File: config.mk
export PLATFORM = asap7
export DESIGN_NAME = aud_recorder_flat
export DESIGN_NICKNAME = d
export VERILOG_FILES = /design/src/rtl/aud_pkg.sv /design/src/rtl/aud_recorder_if.sv /design/src/rtl/aud_recorder.sv /design/src/flat_wrapper.sv
export SDC_FILE = /design/constraint.sdc
export NUM_CORES = 1
export LEC_CHECK = 0
export BUFFER_PORTS_ARGS = -buffer_cell BUFx2_ASAP7_75t_R
export CAP_MARGIN = 0
export CELL_PAD_IN_SITES_DETAIL_PLACEMENT = 1
export CELL_PAD_IN_SITES_GLOBAL_PLACEMENT = 2
export CORE_MARGIN = 3
export CORE_UTILIZATION = 30
export CORNER = BC
export DETAILED_ROUTE_END_ITERATION = 16
export HOLD_SLACK_MARGIN = 2.0
export PLACE_DENSITY_LB_ADDON = 0.1
export SLEW_MARGIN = 20
export SYNTH_ARGS = -nofsm -noshare
export SYNTH_HDL_FRONTEND = slang
export SYNTH_SLANG_ARGS = --single-unit
File: constraint.sdc
# times in ps, capacitances in fF
create_clock -name i_clk -period 305 [get_ports i_clk]
set_clock_uncertainty 15 [all_clocks]
set_input_delay 15.25 -clock i_clk [delete_from_list [all_inputs] [get_ports i_clk]]
set_output_delay 15.25 -clock i_clk [all_outputs]
set_load 1 [all_outputs]
File: src/rtl/aud_pkg.sv
// Shared audio-path types and defaults.
// Used by the recorder and the future player.
package aud_pkg;

  localparam int DATA_W    = 16;
  localparam int ADDR_W    = 20;
  localparam int I2S_DELAY = 1;

  typedef enum logic [2:0] {
    IDLE,
    WAIT_LRC,
    SHIFT,
    WRITE,
    PAUSED
  } state_t;

endpackage

File: src/rtl/aud_recorder_if.sv
// Control, codec-serial and SRAM-write signals of the recorder.
// The recorder takes the slave side.
interface aud_recorder_if #(
  parameter int DATA_W = 16,
  parameter int ADDR_W = 20
);

  logic              i_init_done;
  logic              i_start;
  logic              i_pause;
  logic              i_stop;
  logic              i_lrc;
  logic              i_adcdat;
  logic [DATA_W-1:0] o_data;
  logic [ADDR_W-1:0] o_address;
  logic              o_wr_en;
  logic [ADDR_W:0]   o_sample_cnt;
  logic              o_busy;
  logic              o_full;

  modport master (
    output i_init_done, i_start, i_pause,
    output i_stop, i_lrc, i_adcdat,
    input  o_data, o_address, o_wr_en,
    input  o_sample_cnt, o_busy, o_full
  );

  modport slave (
    input  i_init_done, i_start, i_pause,
    input  i_stop, i_lrc, i_adcdat,
    output o_data, o_address, o_wr_en,
    output o_sample_cnt, o_busy, o_full
  );

endinterface

File: src/rtl/aud_recorder.sv
// Left-channel I2S deserialiser with start/pause/stop control
// and a sequential SRAM write address.
module aud_recorder #(
  parameter int DATA_W = 16,
  parameter int ADDR_W = 20,
  parameter logic [ADDR_W-1:0] MAX_ADDR = {ADDR_W{1'b1}}
) (
  input logic           i_clk,
  input logic           i_rst,
  aud_recorder_if.slave bus
);

  import aud_pkg::*;

  localparam int CNT_W = $clog2(DATA_W + I2S_DELAY);

  state_t state;
  state_t next;

  logic              lrc_q;
  logic              fall;
  logic              last_bit;
  logic              pend;
  logic              full;
  logic [CNT_W-1:0]  cnt;
  logic [DATA_W-1:0] shreg;
  logic [ADDR_W-1:0] addr;
  logic [ADDR_W:0]   count;

  assign fall     = lrc_q & ~bus.i_lrc;
  assign last_bit = cnt == CNT_W'(DATA_W - 1);

  always_ff @(posedge i_clk or posedge i_rst) begin
    if (i_rst) state <= IDLE;
    else       state <= next;
  end

  always_comb begin
    next = state;
    if (bus.i_stop) begin
      next = IDLE;
    end else begin
      unique case (state)
        IDLE:
          if (bus.i_start && bus.i_init_done)
            next = WAIT_LRC;
        WAIT_LRC:
          if (bus.i_pause) next = PAUSED;
          else if (fall)   next = SHIFT;
        SHIFT:
          if (last_bit) next = WRITE;
        WRITE:
          if (addr == MAX_ADDR)
            next = IDLE;
          else if (pend || bus.i_pause)
            next = PAUSED;
          else
            next = WAIT_LRC;
        PAUSED:
          if (bus.i_start) next = WAIT_LRC;
        default:
          next = IDLE;
      endcase
    end
  end

  always_ff @(posedge i_clk or posedge i_rst) begin
    if (i_rst) begin
      lrc_q <= 1'b1;
      shreg <= '0;
      cnt   <= '0;
      pend  <= 1'b0;
      addr  <= '0;
      count <= '0;
      full  <= 1'b0;
    end else begin
      lrc_q <= bus.i_lrc;

      if (state == SHIFT) begin
        shreg <= {shreg[DATA_W-2:0], bus.i_adcdat};
        cnt   <= cnt + 1'b1;
      end else if (state == WAIT_LRC && fall) begin
        cnt <= '0;
      end

      // Pause only latches while a sample is in flight.
      if (next != SHIFT && next != WRITE)
        pend <= 1'b0;
      else if (bus.i_pause)
        pend <= 1'b1;

      if (state == IDLE && next == WAIT_LRC) begin
        addr  <= '0;
        count <= '0;
        full  <= 1'b0;
      end

      if (state == WRITE) begin
        count <= count + 1'b1;
        if (!bus.i_stop) begin
          if (addr == MAX_ADDR) full <= 1'b1;
          else                  addr <= addr + 1'b1;
        end
      end
    end
  end

  assign bus.o_data       = shreg;
  assign bus.o_address    = addr;
  assign bus.o_wr_en      = state == WRITE;
  assign bus.o_sample_cnt = count;
  assign bus.o_busy       = state != IDLE;
  assign bus.o_full       = full;

endmodule

File: src/flat_wrapper.sv
// flat-port wrapper written by rule: the top's interface ports become plain ports
module aud_recorder_flat import aud_pkg::*;
#(
  parameter int DATA_W = 16,
  parameter int ADDR_W = 20,
  parameter logic [ADDR_W-1:0] MAX_ADDR = {ADDR_W{1'b1}}
)
  (i_clk, i_rst, bus_i_init_done, bus_i_start, bus_i_pause, bus_i_stop, bus_i_lrc, bus_i_adcdat, bus_o_data, bus_o_address, bus_o_wr_en, bus_o_sample_cnt, bus_o_busy, bus_o_full);
  aud_recorder_if #(.DATA_W(DATA_W), .ADDR_W(ADDR_W)) bus_i ();
  input logic i_clk;
  input logic i_rst;
  input wire logic [$bits(bus_i.i_init_done)-1:0] bus_i_init_done;
  input wire logic [$bits(bus_i.i_start)-1:0] bus_i_start;
  input wire logic [$bits(bus_i.i_pause)-1:0] bus_i_pause;
  input wire logic [$bits(bus_i.i_stop)-1:0] bus_i_stop;
  input wire logic [$bits(bus_i.i_lrc)-1:0] bus_i_lrc;
  input wire logic [$bits(bus_i.i_adcdat)-1:0] bus_i_adcdat;
  output wire logic [$bits(bus_i.o_data)-1:0] bus_o_data;
  output wire logic [$bits(bus_i.o_address)-1:0] bus_o_address;
  output wire logic [$bits(bus_i.o_wr_en)-1:0] bus_o_wr_en;
  output wire logic [$bits(bus_i.o_sample_cnt)-1:0] bus_o_sample_cnt;
  output wire logic [$bits(bus_i.o_busy)-1:0] bus_o_busy;
  output wire logic [$bits(bus_i.o_full)-1:0] bus_o_full;
  assign bus_i.i_init_done = bus_i_init_done;
  assign bus_i.i_start = bus_i_start;
  assign bus_i.i_pause = bus_i_pause;
  assign bus_i.i_stop = bus_i_stop;
  assign bus_i.i_lrc = bus_i_lrc;
  assign bus_i.i_adcdat = bus_i_adcdat;
  assign bus_o_data = bus_i.o_data;
  assign bus_o_address = bus_i.o_address;
  assign bus_o_wr_en = bus_i.o_wr_en;
  assign bus_o_sample_cnt = bus_i.o_sample_cnt;
  assign bus_o_busy = bus_i.o_busy;
  assign bus_o_full = bus_i.o_full;
  aud_recorder #(.DATA_W(DATA_W), .ADDR_W(ADDR_W), .MAX_ADDR(MAX_ADDR)) u_core (.i_clk(i_clk), .i_rst(i_rst), .bus(bus_i));
endmodule
### Yosys cells after proc, flatten, opt, wreduce, memory -nomap -nowiden

Index checks and enable logic that the tools add are counted.

* bits in registers: 68
* latch bits: 0
* memory bits (writable): 0
* ROM bits: 0
* memories: 0

* add/sub/neg operators: 3
* $mul: 0
* divide/modulo/power cells: 0
* order comparisons: 0
* eq/ne operators: 9
* shifts and indexed selects: 0
* multiplexer cells: 23
* bitwise gates (word level): 2
* reduce and logical (&&, ||, !) cells: 10

Operators by type and width (number)
* $mux 20: 4
* $mux 21: 2
* $mux 3: 8
* $add 21x1->21 const B: 1
* $add 20x1->20 const B: 1
* $eq 20x20->1 const B: 1
* $pmux 3 s5: 1
* $mux 5: 2
* $eq 3x1->1 const B: 2
* $eq 3x2->1 const B: 2
* $mux 1: 6
* $ne 3x2->1 const B: 2
* $reduce_bool 2->1: 3
* $add 5x1->5 const B: 1
* $eq 5x4->1 const B: 1
* $logic_and 1x1->1: 4
* $eq 3x3->1 const B: 1
* $logic_not 3->1: 1
* $reduce_bool 3->1: 1
* $and 1x1->1: 1
* $logic_or 1x1->1: 1
* $not 1->1: 1

### Longest topological paths before layout

Gate-level depths: netlist of the first run.

* depth in word-level cells: 12
* depth in mapped cells: 8

### Worst setup path before layout of the first run

Ideal clock, no wire load.

* kind: flip-flop to flip-flop
* start point: register u_core.addr[0], in the netlist u_core.bus.o_address[0]
* end point: register u_core.addr[14], in the netlist u_core.bus.o_address[14]
* setup time: 14.9 ps
* arrival: 189.5 ps
* data required time: 275.1 ps
* slack: 85.6 ps
* cell stages (with the launch flop): 9
* clock period less this slack: 219.4 ps
* cells stage by stage: DFFASRHQNx1 OR4x1 BUFx3 NOR3x2 AO21x1 BUFx3 AND2x4 BUFx6f AO221x1

* cells in the longest elaborated chain, start to end: 10
* elaborated cells between the ends (all ways): 11

Ends and longest elaborated chain
* from (decl): RTL line aud_recorder.sv:27 `logic [ADDR_W-1:0] addr;`
* from (signal assigned): RTL line aud_recorder.sv:102 `else addr <= addr + 1'b1;`
* $eq 20x20->1: RTL line aud_recorder.sv:53, aud_recorder.sv:101
* $mux 3: RTL line aud_recorder.sv:53 `if (addr == MAX_ADDR)`
* $pmux 3 s5: RTL line aud_recorder.sv:43 `unique case (state)`
* $mux 3: RTL line aud_recorder.sv:40 `if (bus.i_stop) begin`
* $eq 3x1->1: RTL line aud_recorder.sv:92 `if (state == IDLE && next == WAIT_LRC) begin`
* $logic_and 1x1->1: RTL line aud_recorder.sv:92
* $mux 20: RTL line aud_recorder.sv:92
* $mux 20: RTL line aud_recorder.sv:101 `if (addr == MAX_ADDR) full <= 1'b1;`
* $mux 20: RTL line aud_recorder.sv:100 `if (!bus.i_stop) begin`
* $mux 20 (*): RTL line aud_recorder.sv:98 `if (state == WRITE) begin`

Every way passes the cells marked *; elsewhere a longest branch is shown, timed or not.
A chain may end at the register's enable or synchronous reset.

### Worst setup path in the final report of the first run

* start point: register u_core.state[2]
* end point: output port bus_o_wr_en

* cells in the longest elaborated chain, start to end: 1

Ends and longest elaborated chain
* from (decl): RTL line aud_recorder.sv:17 `state_t state;`
* from (signal assigned): RTL line aud_recorder.sv:35 `else state <= next;`
* $eq 3x2->1: RTL line aud_recorder.sv:110 `assign bus.o_wr_en = state == WRITE;`
* to (decl): RTL line flat_wrapper.sv:20 `output wire logic [$bits(bus_i.o_wr_en)-1:0] bus_o_wr_en;`

No other way between the ends.

==> results of run 1 <==
==> power by group <==
group          internal (mW)  switching (mW)
clock                  0.154           0.128
sequential             0.263          0.0149
combinational         0.0750          0.0818
total                  0.493           0.225
==> worst min path at each step <==
| stage | start | endpoint | depth (start not counted) |
|---|---|---|---|
| after floorplan | bus_i_lrc | u_core.lrc_q | 0 |
| after global placement | bus_i_lrc | u_core.lrc_q | 1 |
| after detailed placement | bus_i_lrc | u_core.lrc_q | 1 |
| after CTS | bus_i_stop | u_core.state[0] | 5 |
| after global routing | bus_i_stop | u_core.state[0] | 5 |
| final | bus_i_stop | u_core.state[0] | 5 |
==> cell families after synthesis <==
| logic type | count (synthesis) | synth area share [%] |
|---|---|---|
| AND/OR/NAND/NOR | 159 | 27.1 |
| AO/OA/AOI/OAI | 92 | 18.6 |
| buffers and inverters | 91 | 8.48 |
| flip-flops | 68 | 45.4 |
| XOR/XNOR | 1 | 0.283 |
| other | 1 | 0.0771 |
==> final cells by class <==
cell class              instances  share of cell area, %
clock buffers                  14                   2.64
flip-flops and latches         68                   36.8
well taps                     100                   4.16
tie cells                      68                   4.25
multi-input cells             252                   37.2
repair buffers                 95                   10.1
clock inverters                 2                  0.229
inverters                      73                   4.60
==> what timing repair did <==
item | CTS | global route
gates resized for setup | 0 | 0
hold buffers | 23 | 0
endpoints found under the hold margin | 40 | 0
==> per-stage QoR <==
step	cell area, um^2	power (mW)	instances
3_3_place_gp	66.4	0.440	633
3_5_place_dp	66.4	0.440	633
2_1_floorplan	59.6	0.387	479
5_1_grt	70.0	0.749	672
4_1_cts	70.0	0.728	672
6_report	70.0	0.718	672
==> synthesized netlist by cell type (all sizes together) <==
cell type / count
AND2: 23
AND3: 25
AND4: 12
AND5: 6
AO21: 25
AO211: 1
AO221: 17
AO31: 1
AO32: 5
AOI21: 5
AOI211: 1
AOI22: 2
BUF: 18
DFFASRHQN: 68
INV: 73
NAND2: 9
NAND3: 2
NOR2: 20
NOR3: 2
OA21: 23
OA211: 4
OAI21: 7
OAI22: 1
OR2: 9
OR3: 34
OR4: 13
OR5: 4
TIEHI: 1
XNOR2: 1
==> critical path: cells and delay by family (launching register included) <==
family	cells	cell delay (ps)
flip-flops	1	64
buffers and inverters	4	88
AND/OR/NAND/NOR	1	26
==> sequential cells by signal, summed over array words and instances (netlist names) <==
register	cells
u_core.lrc_q	1
u_core.state	3
u_core.bus.o_address	20
u_core.bus.o_data	16
u_core.cnt	5
u_core.bus.o_sample_cnt	21
u_core.bus.o_full	1
u_core.pend	1
==> layout by cell type, fill, tap and decap left out, types with 5 or more instances in the layout <==
cell type,n
AO32x1,5
AND4x1,12
OR4x1,12
BUFx4,9
DFFASRHQNx1,68
NOR2x1,20
AND3x1,25
AO21x1,25
INVx1,71
OR3x1,33
OAI21x1,7
BUFx2,90
TIEHIx1,68
OR2x2,9
OA21x2,23
AND2x2,21
AND5x1,5
AO221x1,16
NAND2x1,8
AOI21x1,5
==> metal layers <==
metal | vias up | GRT usage (%)
M7 | - | 0
M6 | 0 | 0
M5 | 0 | 1.28
M4 | 43 | 2.24
M3 | 150 | 8.73
M2 | 2561 | 10.2
M1 | 1677 | -
==> impl_results.html, run 1 <==
<table>
<tr><th>Metric</th><th>Value</th></tr>
<tr><th colspan="2">STA</th></tr>
<tr><td>Final count of negative-setup-slack endpoints</td><td>0</td></tr>
<tr><td>Number of hold violations in the final report</td><td>0</td></tr>
<tr><td>Clock period minus final worst setup slack</td><td>268 ps</td></tr>
<tr><td>Unrepaired setup endpoints after global routing</td><td>false</td></tr>
<tr><td>Number of slew-limit violations in the final report</td><td>0</td></tr>
<tr><td>Worst-case hold slack</td><td>6.15 ps</td></tr>
<tr><td>Fmax</td><td>3.73 GHz</td></tr>
<tr><td>Post-route worst setup slack</td><td>36.7 ps</td></tr>
<tr><td>TNS Setup</td><td>0 ps</td></tr>
<tr><td>Worst max-slew margin expressed relative to the limit</td><td>63.6%</td></tr>
<tr><td>Transition at the pin with the smallest max-transition slack</td><td>116 ps</td></tr>
<tr><td>Portion of the clock cycle consumed by the worst path in the final layout</td><td>88.0%</td></tr>
<tr><th colspan="2">Critical path</th></tr>
<tr><td>Worst setup path end</td><td>bus_o_wr_en</td></tr>
<tr><td>Critical path data required time</td><td>275 ps</td></tr>
<tr><td>Worst reg2reg endpoint</td><td>u_core.bus.o_address[8]</td></tr>
<tr><td>Reg-to-reg slack, setup</td><td>53 ps</td></tr>
<tr><td>CP Capture Type</td><td>primary output</td></tr>
<tr><td>CP peak stage delay</td><td>64 ps</td></tr>
<tr><td>Start point of the critical path</td><td>u_core.state[2]</td></tr>
<tr><td>Crit Path Class</td><td>reg2out</td></tr>
<tr><td>CP arrival</td><td>238 ps</td></tr>
<tr><td>Largest driver fanout on the critical path</td><td>33</td></tr>
<tr><td>Critical path, cell by cell</td><td>INVx2, OR3x1, INVx1, BUFx3, BUFx2</td></tr>
<tr><td>Master of the slowest instance on the critical path</td><td>DFFASRHQNx1</td></tr>
<tr><td>R2r startpoint</td><td>u_core.bus.o_address[0]</td></tr>
<tr><td>Kind of start point of the critical path</td><td>flop</td></tr>
<tr><td>R2R depth</td><td>5</td></tr>
<tr><th colspan="2">Power and ir drop</th></tr>
<tr><td>PD cells</td><td>10200 nW/um^2</td></tr>
<tr><td>Leakage Power</td><td>33.8 nW</td></tr>
<tr><td>Worst voltage drop across the vdd grid</td><td>2220 uV</td></tr>
<tr><th colspan="2">Clocking</th></tr>
<tr><td>H-Tree Depth</td><td>3</td></tr>
<tr><td>Number of CTS-inserted buffers</td><td>9</td></tr>
<tr><td>Clock transition at path regs</td><td>19 ps</td></tr>
<tr><td>Root buffer selected by CTS</td><td>BUFx4</td></tr>
<tr><td>CTS tree</td><td>done</td></tr>
<tr><td>Number of post-CTS setup repair buffers</td><td>0</td></tr>
<tr><td>Number of clock sinks</td><td>68</td></tr>
<tr><td>Worst-skew pair later-pin latency</td><td>48 ps</td></tr>
<tr><td>Maximum root-to-sink buffer count</td><td>2</td></tr>
<tr><th colspan="2">Place</th></tr>
<tr><td>Buffers on Ports</td><td>67</td></tr>
<tr><td>Routability cong.</td><td>0.519</td></tr>
<tr><td>Half-perimeter wire length after placement</td><td>1080 um</td></tr>
<tr><td>Post-placement worst setup slack</td><td>60.1 ps</td></tr>
<tr><th colspan="2">Global routing</th></tr>
<tr><td>Remaining global-route overflow</td><td>0</td></tr>
<tr><td>Number of global-route vias before repair</td><td>4207</td></tr>
<tr><td>Pin count of the biggest net entering global routing</td><td>37</td></tr>
<tr><td>Global-route wire length before repair</td><td>2300 um</td></tr>
<tr><td>Total global-route track usage</td><td>4.60%</td></tr>
<tr><th colspan="2">Cells and area</th></tr>
<tr><td>Post-Route Utilization</td><td>37.8%</td></tr>
<tr><td>Layout cell share with drive strength beyond 1</td><td>31.6%</td></tr>
<tr><td>Antenna diode count</td><td>0</td></tr>
<tr><td>Synthesis-to-finish area growth</td><td>23.5%</td></tr>
<tr><td>Number of filler instances in the final layout</td><td>1156</td></tr>
<tr><td>Multi-input combinational cell area</td><td>26.1 um^2</td></tr>
<tr><td>Storage cell area</td><td>25.8 um^2</td></tr>
<tr><td>Post-layout nets</td><td>575</td></tr>
<tr><th colspan="2">Die</th></tr>
<tr><td>Standard cell core area</td><td>185 um^2</td></tr>
<tr><td>Horizontal die dimension</td><td>19.7 um</td></tr>
<tr><td>Effective utilization at floorplan</td><td>30.6%</td></tr>
<tr><td>Placement row count</td><td>50</td></tr>
<tr><td>Number of primary I/O pins</td><td>68</td></tr>
<tr><td>Floorplan die area</td><td>390 um^2</td></tr>
<tr><td>Die height</td><td>19.7 um</td></tr>
<tr><th colspan="2">Flow run</th></tr>
<tr><td>Number of maximum-capacitance violations</td><td>0</td></tr>
<tr><th colspan="2">Synthesis</th></tr>
<tr><td>Distinct cell type count of the synthesized netlist</td><td>39</td></tr>
<tr><td>Synth Warn #</td><td>1</td></tr>
<tr><td>Dominant cells by area after synthesis</td><td>DFFASRHQNx1, INVx1, OR3x1</td></tr>
<tr><td>Number of standard cells after synthesis</td><td>412</td></tr>
<tr><td>Average cell area after synthesis</td><td>0.138 um^2</td></tr>
<tr><td>Register area share after synthesis</td><td>45.4%</td></tr>
<tr><td>Yosys top cell area share</td><td>45.4%</td></tr>
<tr><td>Area of the mapped netlist</td><td>56.7 um^2</td></tr>
<tr><td>Cell accounting for the most synthesized area</td><td>DFFASRHQNx1</td></tr>
<tr><td>Total of flip-flops plus latches after synthesis</td><td>68</td></tr>
<tr><th colspan="2">Detailed routing</th></tr>
<tr><td>Aggregate routed wire length</td><td>1500 um</td></tr>
<tr><td>M4 Routed Length</td><td>121 um</td></tr>
<tr><td>Antenna-violating nets left</td><td>0</td></tr>
<tr><td>DRC violation count after routing</td><td>0</td></tr>
<tr><td>Vias per Instance</td><td>6.59</td></tr>
<tr><td>M2 wire length</td><td>637 um</td></tr>
<tr><td>First-pass detailed-route iteration total</td><td>4</td></tr>
<tr><td>Uppermost routed layer</td><td>M5</td></tr>
<tr><td>Routed wire length per instance</td><td>2.23 um</td></tr>
<tr><td>M3 WL</td><td>695 um</td></tr>
<tr><td>Starting DRC count in detailed routing</td><td>184</td></tr>
<tr><td>Overall via count from detail_route</td><td>4431</td></tr>
<tr><th colspan="2">Min path</th></tr>
<tr><td>Class of the most critical hold timing path</td><td>in2reg</td></tr>
<tr><th colspan="2">Run status</th></tr>
<tr><td>Result of the run</td><td>finished clean</td></tr>
</table>
Power figures use the tool's default switching activity.
==> run 2: changes to the inputs <==
Settings changed: GPL_TIMING_DRIVEN set to 0.
==> run 2 against run 1 <==
Maximum frequency is 1.6% higher. Count of clock-buffer cells in the layout is the same. Largest power group is now registers. Global-route usage rose by 0.16 points. Highest routed layer unchanged. Via count down 0.16%. Die area did not move.
==> impl_results.html, run 2 (same netlist as run 1, synthesis figures left out) <==
<table>
<tr><th>Metric</th><th>Value</th></tr>
<tr><th colspan="2">STA</th></tr>
<tr><td>Number of hold violations in the final report</td><td>0 (unchanged)</td></tr>
<tr><td>Worst max-slew margin expressed relative to the limit</td><td>82.7% (+19 points)</td></tr>
<tr><td>Number of slew-limit violations in the final report</td><td>0 (unchanged)</td></tr>
<tr><td>Clock period minus final worst setup slack</td><td>264 ps (-4.11 ps)</td></tr>
<tr><td>Portion of the clock cycle consumed by the worst path in the final layout</td><td>86.6% (-1.3 points)</td></tr>
<tr><td>Fmax</td><td>3.78 GHz (+1.6%)</td></tr>
<tr><td>Transition at the pin with the smallest max-transition slack</td><td>55.5 ps (-61.0 ps)</td></tr>
<tr><td>TNS Setup</td><td>0 ps (unchanged)</td></tr>
<tr><td>Final count of negative-setup-slack endpoints</td><td>0 (unchanged)</td></tr>
<tr><td>Unrepaired setup endpoints after global routing</td><td>false</td></tr>
<tr><th colspan="2">Min path</th></tr>
<tr><td>Class of the most critical hold timing path</td><td>in2async</td></tr>
<tr><th colspan="2">Die</th></tr>
<tr><td>Placement row count</td><td>50 (unchanged)</td></tr>
<tr><td>Effective utilization at floorplan</td><td>30.6% (unchanged)</td></tr>
<tr><td>Number of primary I/O pins</td><td>68 (unchanged)</td></tr>
<tr><td>Horizontal die dimension</td><td>19.7 um (unchanged)</td></tr>
<tr><td>Floorplan die area</td><td>390 um^2 (unchanged)</td></tr>
<tr><td>Standard cell core area</td><td>185 um^2 (unchanged)</td></tr>
<tr><td>Die height</td><td>19.7 um (unchanged)</td></tr>
<tr><th colspan="2">Critical path</th></tr>
<tr><td>CP arrival</td><td>234 ps (-4 ps)</td></tr>
<tr><td>Reg-to-reg slack, setup</td><td>62 ps (+9 ps)</td></tr>
<tr><td>R2r startpoint</td><td>u_core.state[2]</td></tr>
<tr><td>Kind of start point of the critical path</td><td>flop</td></tr>
<tr><td>R2R depth</td><td>7 (+2)</td></tr>
<tr><td>Crit Path Class</td><td>reg2out</td></tr>
<tr><td>Critical path data required time</td><td>275 ps (about the same)</td></tr>
<tr><td>CP Capture Type</td><td>primary output</td></tr>
<tr><td>Worst reg2reg endpoint</td><td>u_core.state[2]</td></tr>
<tr><td>Largest driver fanout on the critical path</td><td>10 (-70%)</td></tr>
<tr><th colspan="2">Power and ir drop</th></tr>
<tr><td>PD cells</td><td>10000 nW/um^2 (-2.1%)</td></tr>
<tr><td>Psw</td><td>0.217 mW (-3.4%)</td></tr>
<tr><td>Pint</td><td>0.501 mW (+1.7%)</td></tr>
<tr><td>Share of total power in sequential cells</td><td>38.6% (-0.2 points)</td></tr>
<tr><td>Comb power frac</td><td>22.8% (+0.9 points)</td></tr>
<tr><td>Final Total Pwr</td><td>0.718 mW (about the same)</td></tr>
<tr><td>Clock network power share</td><td>38.6% (-0.8 points)</td></tr>
<tr><td>Leakage Power</td><td>36.0 nW (+6.5%)</td></tr>
<tr><td>Net switching share of the total power</td><td>30.2% (-1.1 points)</td></tr>
<tr><td>Worst voltage drop across the vdd grid</td><td>2780 uV (+25%)</td></tr>
<tr><th colspan="2">Global routing</th></tr>
<tr><td>Global-route wire length before repair</td><td>2360 um (+3.0%)</td></tr>
<tr><td>Number of global-route vias before repair</td><td>4227 (+0.48%)</td></tr>
<tr><td>Remaining global-route overflow</td><td>0 (unchanged)</td></tr>
<tr><td>Pin count of the biggest net entering global routing</td><td>30 (-19%)</td></tr>
<tr><td>Total global-route track usage</td><td>4.76% (+0.16 points)</td></tr>
<tr><th colspan="2">Clocking</th></tr>
<tr><td>Clock transition at path regs</td><td>16 ps (-4 ps)</td></tr>
<tr><td>Number of gates given a new drive strength after cts</td><td>0 (unchanged)</td></tr>
<tr><td>Root buffer selected by CTS</td><td>BUFx4</td></tr>
<tr><td>Maximum root-to-sink buffer count</td><td>2 (unchanged)</td></tr>
<tr><td>Worst-skew pair later-pin latency</td><td>47 ps (about the same)</td></tr>
<tr><td>CTS tree</td><td>done</td></tr>
<tr><td>Number of clock sinks</td><td>68 (unchanged)</td></tr>
<tr><td>Number of post-CTS setup repair buffers</td><td>0 (unchanged)</td></tr>
<tr><td>Number of CTS-inserted buffers</td><td>9 (unchanged)</td></tr>
<tr><td>H-Tree Depth</td><td>3 (unchanged)</td></tr>
<tr><th colspan="2">Detailed routing</th></tr>
<tr><td>Antenna-violating nets left</td><td>0 (unchanged)</td></tr>
<tr><td>Routed wire length per instance</td><td>2.25 um (+1.0%)</td></tr>
<tr><td>Aggregate routed wire length</td><td>1540 um (+2.8%)</td></tr>
<tr><td>Overall via count from detail_route</td><td>4424 (-0.16%)</td></tr>
<tr><td>First-pass detailed-route iteration total</td><td>4 (unchanged)</td></tr>
<tr><td>Starting DRC count in detailed routing</td><td>124 (-33%)</td></tr>
<tr><td>Vias per Instance</td><td>6.47 (-1.9%)</td></tr>
<tr><td>DRC violation count after routing</td><td>0 (unchanged)</td></tr>
<tr><th colspan="2">Place</th></tr>
<tr><td>Buffers on Ports</td><td>67 (unchanged)</td></tr>
<tr><td>Half-perimeter wire length after placement</td><td>1140 um (+5.9%)</td></tr>
<tr><td>Routability cong.</td><td>0.524 (+0.91%)</td></tr>
<tr><td>Post-place instance area</td><td>68.1 um^2 (+2.6%)</td></tr>
<tr><th colspan="2">Cells and area</th></tr>
<tr><td>Top library cells by usage in the layout, fill and taps aside</td><td>BUFx2, INVx1, DFFASRHQNx1, TIEHIx1, OR3x1</td></tr>
<tr><td>Post-Route Utilization</td><td>38.7% (+0.85 points)</td></tr>
<tr><td>Post-route cell area</td><td>71.6 um^2 (+2.2%)</td></tr>
<tr><td>Antenna diode count</td><td>0 (unchanged)</td></tr>
<tr><td>Post-layout nets</td><td>589 (+2.4%)</td></tr>
<tr><td>Synthesis-to-finish area growth</td><td>26.3%</td></tr>
<tr><td>Number of flip-flops in the largest register</td><td>21 (unchanged)</td></tr>
<tr><td>Layout cell share with drive strength beyond 1</td><td>33.0% (+1.4 points)</td></tr>
<tr><td>Commonest non-fill, non-tap cell in the layout</td><td>BUFx2</td></tr>
<tr><th colspan="2">Flow run</th></tr>
<tr><td>Number of maximum-capacitance violations</td><td>0 (unchanged)</td></tr>
<tr><th colspan="2">Run status</th></tr>
<tr><td>Result of the run</td><td>finished clean</td></tr>
</table>
run 2: critical path, cell delays in order (launching register included):
cell	delay [ps]
DFFASRHQNx1	64
INVx2	20
OR3x1	27
INVx1	24
BUFx2	31
BUFx2	19
run 2: routing by layer:
layer / up-vias / track usage, % / wire length [um]
M1: 1703 / - / -
M2: 2543 / 10.6 / 650
M3: 141 / 9.15 / 730
M4: 37 / 2.26 / 127
M5: 0 / 1.19 / 32
M6: 0 / 0 / 0
M7: - / 0 / 0
run 2: power by group through the flow:
| stage | Sequential [mW] | Combinational [mW] | Clock, mW |
|---|---|---|---|
| floorplan | 0.283 | 0.105 | 0 |
| global placement | 0.284 | 0.158 | 0 |
| detailed placement | 0.284 | 0.163 | 0 |
| CTS | 0.278 | 0.169 | 0.283 |
| global route | 0.279 | 0.178 | 0.293 |
| finish | 0.277 | 0.164 | 0.277 |
run 2: cell type report:
| type | count | area (um^2) |
|---|---|---|
| multi-input combinational | 252 | 26.1 |
| fill | 1177 | 114 |
| sequential | 68 | 25.8 |
| tap | 100 | 2.92 |
| buffer | 18 | 1.60 |
| inverter | 73 | 3.22 |
| timing repair buffer | 91 | 7.13 |
| clock buffer | 14 | 1.91 |
| tie | 68 | 2.97 |
run 2: repair_timing:
| item | in CTS | in global routing |
|---|---|---|
| endpoints found under the hold margin | 47 | 0 |
| setup endpoints to repair | 0 | 0 |
| hold buffers | 22 | 0 |
run 2: per-stage QoR:
| step | setup slack [ps] | std cells | hold slack [ps] |
|---|---|---|---|
| 6_report | 40.8 | 684 | 5.31 |
| 5_1_grt | 26.1 | 684 | 3.62 |
| 4_1_cts | 37.5 | 684 | 2.45 |
| 3_5_place_dp | 64.6 | 648 | 4.35 |
| 3_3_place_gp | 27.0 | 646 | 3.86 |
| 2_1_floorplan | 85.6 | 479 | -9.72 |
run 2: worst max path at each step:
stage                                       start                          to  slack, ps  cells after the start
after CTS                         u_core.state[2]                 bus_o_wr_en         37                      5
final                             u_core.state[2]                 bus_o_wr_en         41                      5
after global placement                      i_rst                u_core.lrc_q         27                      2
after detailed placement          u_core.state[2]  u_core.bus.o_sample_cnt[2]         65                      6
after global routing              u_core.state[2]                 bus_o_wr_en         26                      5
after floorplan           u_core.bus.o_address[0]    u_core.bus.o_address[14]         86                      8
==> run 3: changes to the inputs <==
Settings changed: CORE_UTILIZATION 30 to 38.
==> run 3 against run 2 <==
Global-route usage is 0.45 points higher. Register-to-register slack hardly changed. Clock power is 3% lower. Worst hold slack worse by 0.63 ps. Critical path type unchanged.
==> impl_results.html, run 3 (same netlist as run 1, synthesis figures left out) <==
<table>
<tr><th>Metric</th><th>Value</th></tr>
<tr><th colspan="2">Run status</th></tr>
<tr><td>Result of the run</td><td>finished clean</td></tr>
<tr><th colspan="2">Global routing</th></tr>
<tr><td>Number of global-route vias before repair</td><td>4295 (+1.6%)</td></tr>
<tr><td>Pin count of the biggest net entering global routing</td><td>32 (+6.7%)</td></tr>
<tr><td>Total global-route track usage</td><td>5.21% (+0.45 points)</td></tr>
<tr><td>Global-route wire length before repair</td><td>2210 um (-6.4%)</td></tr>
<tr><td>Remaining global-route overflow</td><td>0 (unchanged)</td></tr>
<tr><th colspan="2">Critical path</th></tr>
<tr><td>Critical path, cell by cell</td><td>INVx2, OR3x1, INVx1, BUFx2, BUFx2</td></tr>
<tr><td>Kind of start point of the critical path</td><td>flop</td></tr>
<tr><td>Worst reg2reg endpoint</td><td>u_core.bus.o_sample_cnt[17]</td></tr>
<tr><td>R2R depth</td><td>6 (-1)</td></tr>
<tr><td>Master of the slowest instance on the critical path</td><td>DFFASRHQNx1</td></tr>
<tr><td>Start point of the critical path</td><td>u_core.state[2]</td></tr>
<tr><td>Largest driver fanout on the critical path</td><td>10 (unchanged)</td></tr>
<tr><td>CP most frequent cell</td><td>BUFx2</td></tr>
<tr><td>CP peak stage delay</td><td>64 ps (about the same)</td></tr>
<tr><td>Worst setup path end</td><td>bus_o_wr_en</td></tr>
<tr><td>CP Capture Type</td><td>primary output</td></tr>
<tr><td>Crit Path Class</td><td>reg2out</td></tr>
<tr><td>R2r startpoint</td><td>u_core.state[2]</td></tr>
<tr><td>Reg-to-reg slack, setup</td><td>63 ps (about the same)</td></tr>
<tr><td>CP arrival</td><td>233 ps (about the same)</td></tr>
<tr><td>Critical path data required time</td><td>275 ps (about the same)</td></tr>
<tr><th colspan="2">Cells and area</th></tr>
<tr><td>Post-layout nets</td><td>589 (unchanged)</td></tr>
<tr><td>Number of filler instances in the final layout</td><td>1013 (-14%)</td></tr>
<tr><td>Synthesis-to-finish area growth</td><td>25.6%</td></tr>
<tr><td>Layout cell share with drive strength beyond 1</td><td>33.2% (+0.11 points)</td></tr>
<tr><td>Commonest non-fill, non-tap cell in the layout</td><td>BUFx2</td></tr>
<tr><td>Top library cells by usage in the layout, fill and taps aside</td><td>BUFx2, INVx1, DFFASRHQNx1, TIEHIx1, OR3x1</td></tr>
<tr><td>Post-route cell area</td><td>71.2 um^2 (-0.53%)</td></tr>
<tr><td>Post-Route Utilization</td><td>49.4% (+11 points)</td></tr>
<tr><td>Number of flip-flops in the largest register</td><td>21 (unchanged)</td></tr>
<tr><td>Antenna diode count</td><td>0 (unchanged)</td></tr>
<tr><th colspan="2">STA</th></tr>
<tr><td>Post-route worst setup slack</td><td>42.0 ps (+1.17 ps)</td></tr>
<tr><td>Portion of the clock cycle consumed by the worst path in the final layout</td><td>86.2% (-0.38 points)</td></tr>
<tr><td>Final count of negative-setup-slack endpoints</td><td>0 (unchanged)</td></tr>
<tr><td>Fmax</td><td>3.80 GHz (+0.44%)</td></tr>
<tr><td>Clock period minus final worst setup slack</td><td>263 ps (-1.17 ps)</td></tr>
<tr><td>Number of slew-limit violations in the final report</td><td>0 (unchanged)</td></tr>
<tr><td>TNS Setup</td><td>0 ps (unchanged)</td></tr>
<tr><td>Number of hold violations in the final report</td><td>0 (unchanged)</td></tr>
<tr><td>Unrepaired setup endpoints after global routing</td><td>false</td></tr>
<tr><td>Worst max-slew margin expressed relative to the limit</td><td>82.4% (-0.28 points)</td></tr>
<tr><td>Transition at the pin with the smallest max-transition slack</td><td>56.3 ps (+0.895 ps)</td></tr>
<tr><th colspan="2">Power and ir drop</th></tr>
<tr><td>Pint</td><td>0.495 mW (-1.3%)</td></tr>
<tr><td>Worst voltage drop across the vdd grid</td><td>2290 uV (-18%)</td></tr>
<tr><td>PD cells</td><td>9950 nW/um^2 (-0.79%)</td></tr>
<tr><td>Psw</td><td>0.214 mW (-1.4%)</td></tr>
<tr><td>Share of total power in sequential cells</td><td>39.2% (+0.6 points)</td></tr>
<tr><td>Clock network power share</td><td>37.9% (-0.7 points)</td></tr>
<tr><td>Comb power frac</td><td>22.9% (about the same)</td></tr>
<tr><td>Net switching share of the total power</td><td>30.2% (about the same)</td></tr>
<tr><td>Leakage Power</td><td>35.9 nW (-0.18%)</td></tr>
<tr><td>Final Total Pwr</td><td>0.709 mW (-1.3%)</td></tr>
<tr><th colspan="2">Die</th></tr>
<tr><td>Effective utilization at floorplan</td><td>39.3% (+8.7 points)</td></tr>
<tr><td>Horizontal die dimension</td><td>18.2 um (-7.8%)</td></tr>
<tr><td>Die height</td><td>18.2 um (-7.8%)</td></tr>
<tr><td>Placement row count</td><td>44 (-12%)</td></tr>
<tr><td>Floorplan die area</td><td>332 um^2 (-15%)</td></tr>
<tr><td>Standard cell core area</td><td>144 um^2 (-22%)</td></tr>
<tr><td>Number of primary I/O pins</td><td>68 (unchanged)</td></tr>
<tr><th colspan="2">Detailed routing</th></tr>
<tr><td>Starting DRC count in detailed routing</td><td>107 (-14%)</td></tr>
<tr><td>First-pass detailed-route iteration total</td><td>4 (unchanged)</td></tr>
<tr><td>Overall via count from detail_route</td><td>4463 (+0.88%)</td></tr>
<tr><td>Antenna-violating nets left</td><td>0 (unchanged)</td></tr>
<tr><td>DRC violation count after routing</td><td>0 (unchanged)</td></tr>
<tr><td>Aggregate routed wire length</td><td>1410 um (-8.5%)</td></tr>
<tr><td>Vias per Instance</td><td>6.63 (+2.5%)</td></tr>
<tr><td>Routed wire length per instance</td><td>2.09 um (-7.0%)</td></tr>
<tr><th colspan="2">Min path</th></tr>
<tr><td>Worst hold path stage count</td><td>5</td></tr>
<tr><td>Class of the most critical hold timing path</td><td>in2reg</td></tr>
<tr><th colspan="2">Clocking</th></tr>
<tr><td>Maximum root-to-sink buffer count</td><td>2 (unchanged)</td></tr>
<tr><td>CTS tree</td><td>done</td></tr>
<tr><td>Number of clock sinks</td><td>68 (unchanged)</td></tr>
<tr><td>H-Tree Depth</td><td>3 (unchanged)</td></tr>
<tr><td>Root buffer selected by CTS</td><td>BUFx4</td></tr>
<tr><td>Worst-skew pair later-pin latency</td><td>47 ps (about the same)</td></tr>
<tr><td>Number of CTS-inserted buffers</td><td>9 (unchanged)</td></tr>
<tr><td>Clock transition at path regs</td><td>16 ps (about the same)</td></tr>
<tr><td>Number of gates given a new drive strength after cts</td><td>0 (unchanged)</td></tr>
<tr><th colspan="2">Place</th></tr>
<tr><td>Post-place instance area</td><td>67.8 um^2 (-0.51%)</td></tr>
<tr><td>Routability cong.</td><td>0.530 (+1.2%)</td></tr>
<tr><td>Buffers on Ports</td><td>67 (unchanged)</td></tr>
<tr><td>Post-placement worst setup slack</td><td>65.3 ps (+0.738 ps)</td></tr>
<tr><td>Half-perimeter wire length after placement</td><td>1080 um (-5.3%)</td></tr>
<tr><th colspan="2">Flow run</th></tr>
<tr><td>Number of maximum-capacitance violations</td><td>0 (unchanged)</td></tr>
</table>
==> run 3: cell types whose count changed in the layout (fill, tap and decap cells not counted), sizes merged <==
cell  delta
BUF      +1
==> run 3: through the flow <==
stage	hold slack, ps	instances
2_1_floorplan	-9.72	479
3_3_place_gp	3.97	634
3_5_place_dp	3.88	636
4_1_cts	2.67	673
5_1_grt	2.12	673
6_report	4.68	673
==> run 3: worst max-delay path, delay by kind of cell, from the launching register on <==
kind / cells / cell delay, ps
simple gates: 1 / 26
flops: 1 / 64
buf+inv: 4 / 93
==> run 3: how the worst min path moves through the flow <==
stage                      start                    to
CTS                 bus_i_adcdat  u_core.bus.o_data[0]
floorplan              bus_i_lrc          u_core.lrc_q
global placement       bus_i_lrc          u_core.lrc_q
detailed placement     bus_i_lrc          u_core.lrc_q
finish              bus_i_adcdat  u_core.bus.o_data[0]
global route        bus_i_adcdat  u_core.bus.o_data[0]
==> run 3: power by group through the flow <==
stage | clock [mW] | combinational, mW | sequential (mW)
after floorplan | 0 | 0.105 | 0.283
after global routing | 0.283 | 0.176 | 0.280
after CTS | 0.274 | 0.167 | 0.278
after global placement | 0 | 0.156 | 0.284
final | 0.269 | 0.162 | 0.278
after detailed placement | 0 | 0.161 | 0.284
==> run 3: metal layers <==
| metal | vias up | track usage, % | wire [um] |
|---|---|---|---|
| M1 | 1704 | - | - |
| M2 | 2522 | 11.2 | 539 |
| M3 | 197 | 10.1 | 666 |
| M4 | 40 | 2.63 | 159 |
| M5 | 0 | 1.48 | 44 |
| M6 | 0 | 0 | 0 |
| M7 | - | 0 | 0 |
==> run 3: layout make-up <==
| class | count | area [um^2] | share of cell area (%) |
|---|---|---|---|
| buffer | 18 | 1.60 | 2.25 |
| multi-input combinational | 252 | 26.1 | 36.6 |
| tap | 88 | 2.57 | 3.60 |
| tie | 68 | 2.97 | 4.18 |
| clock buffer | 15 | 1.88 | 2.64 |
| inverter | 73 | 3.22 | 4.52 |
| sequential | 68 | 25.8 | 36.2 |
| timing repair buffer | 91 | 7.13 | 10.0 |
==> run 3: repair_timing <==
action / 4_1_cts / 5_1_grt
setup buffers: 0 / 0
hold buffers: 22 / 0
endpoints found under the hold margin: 76 / 0
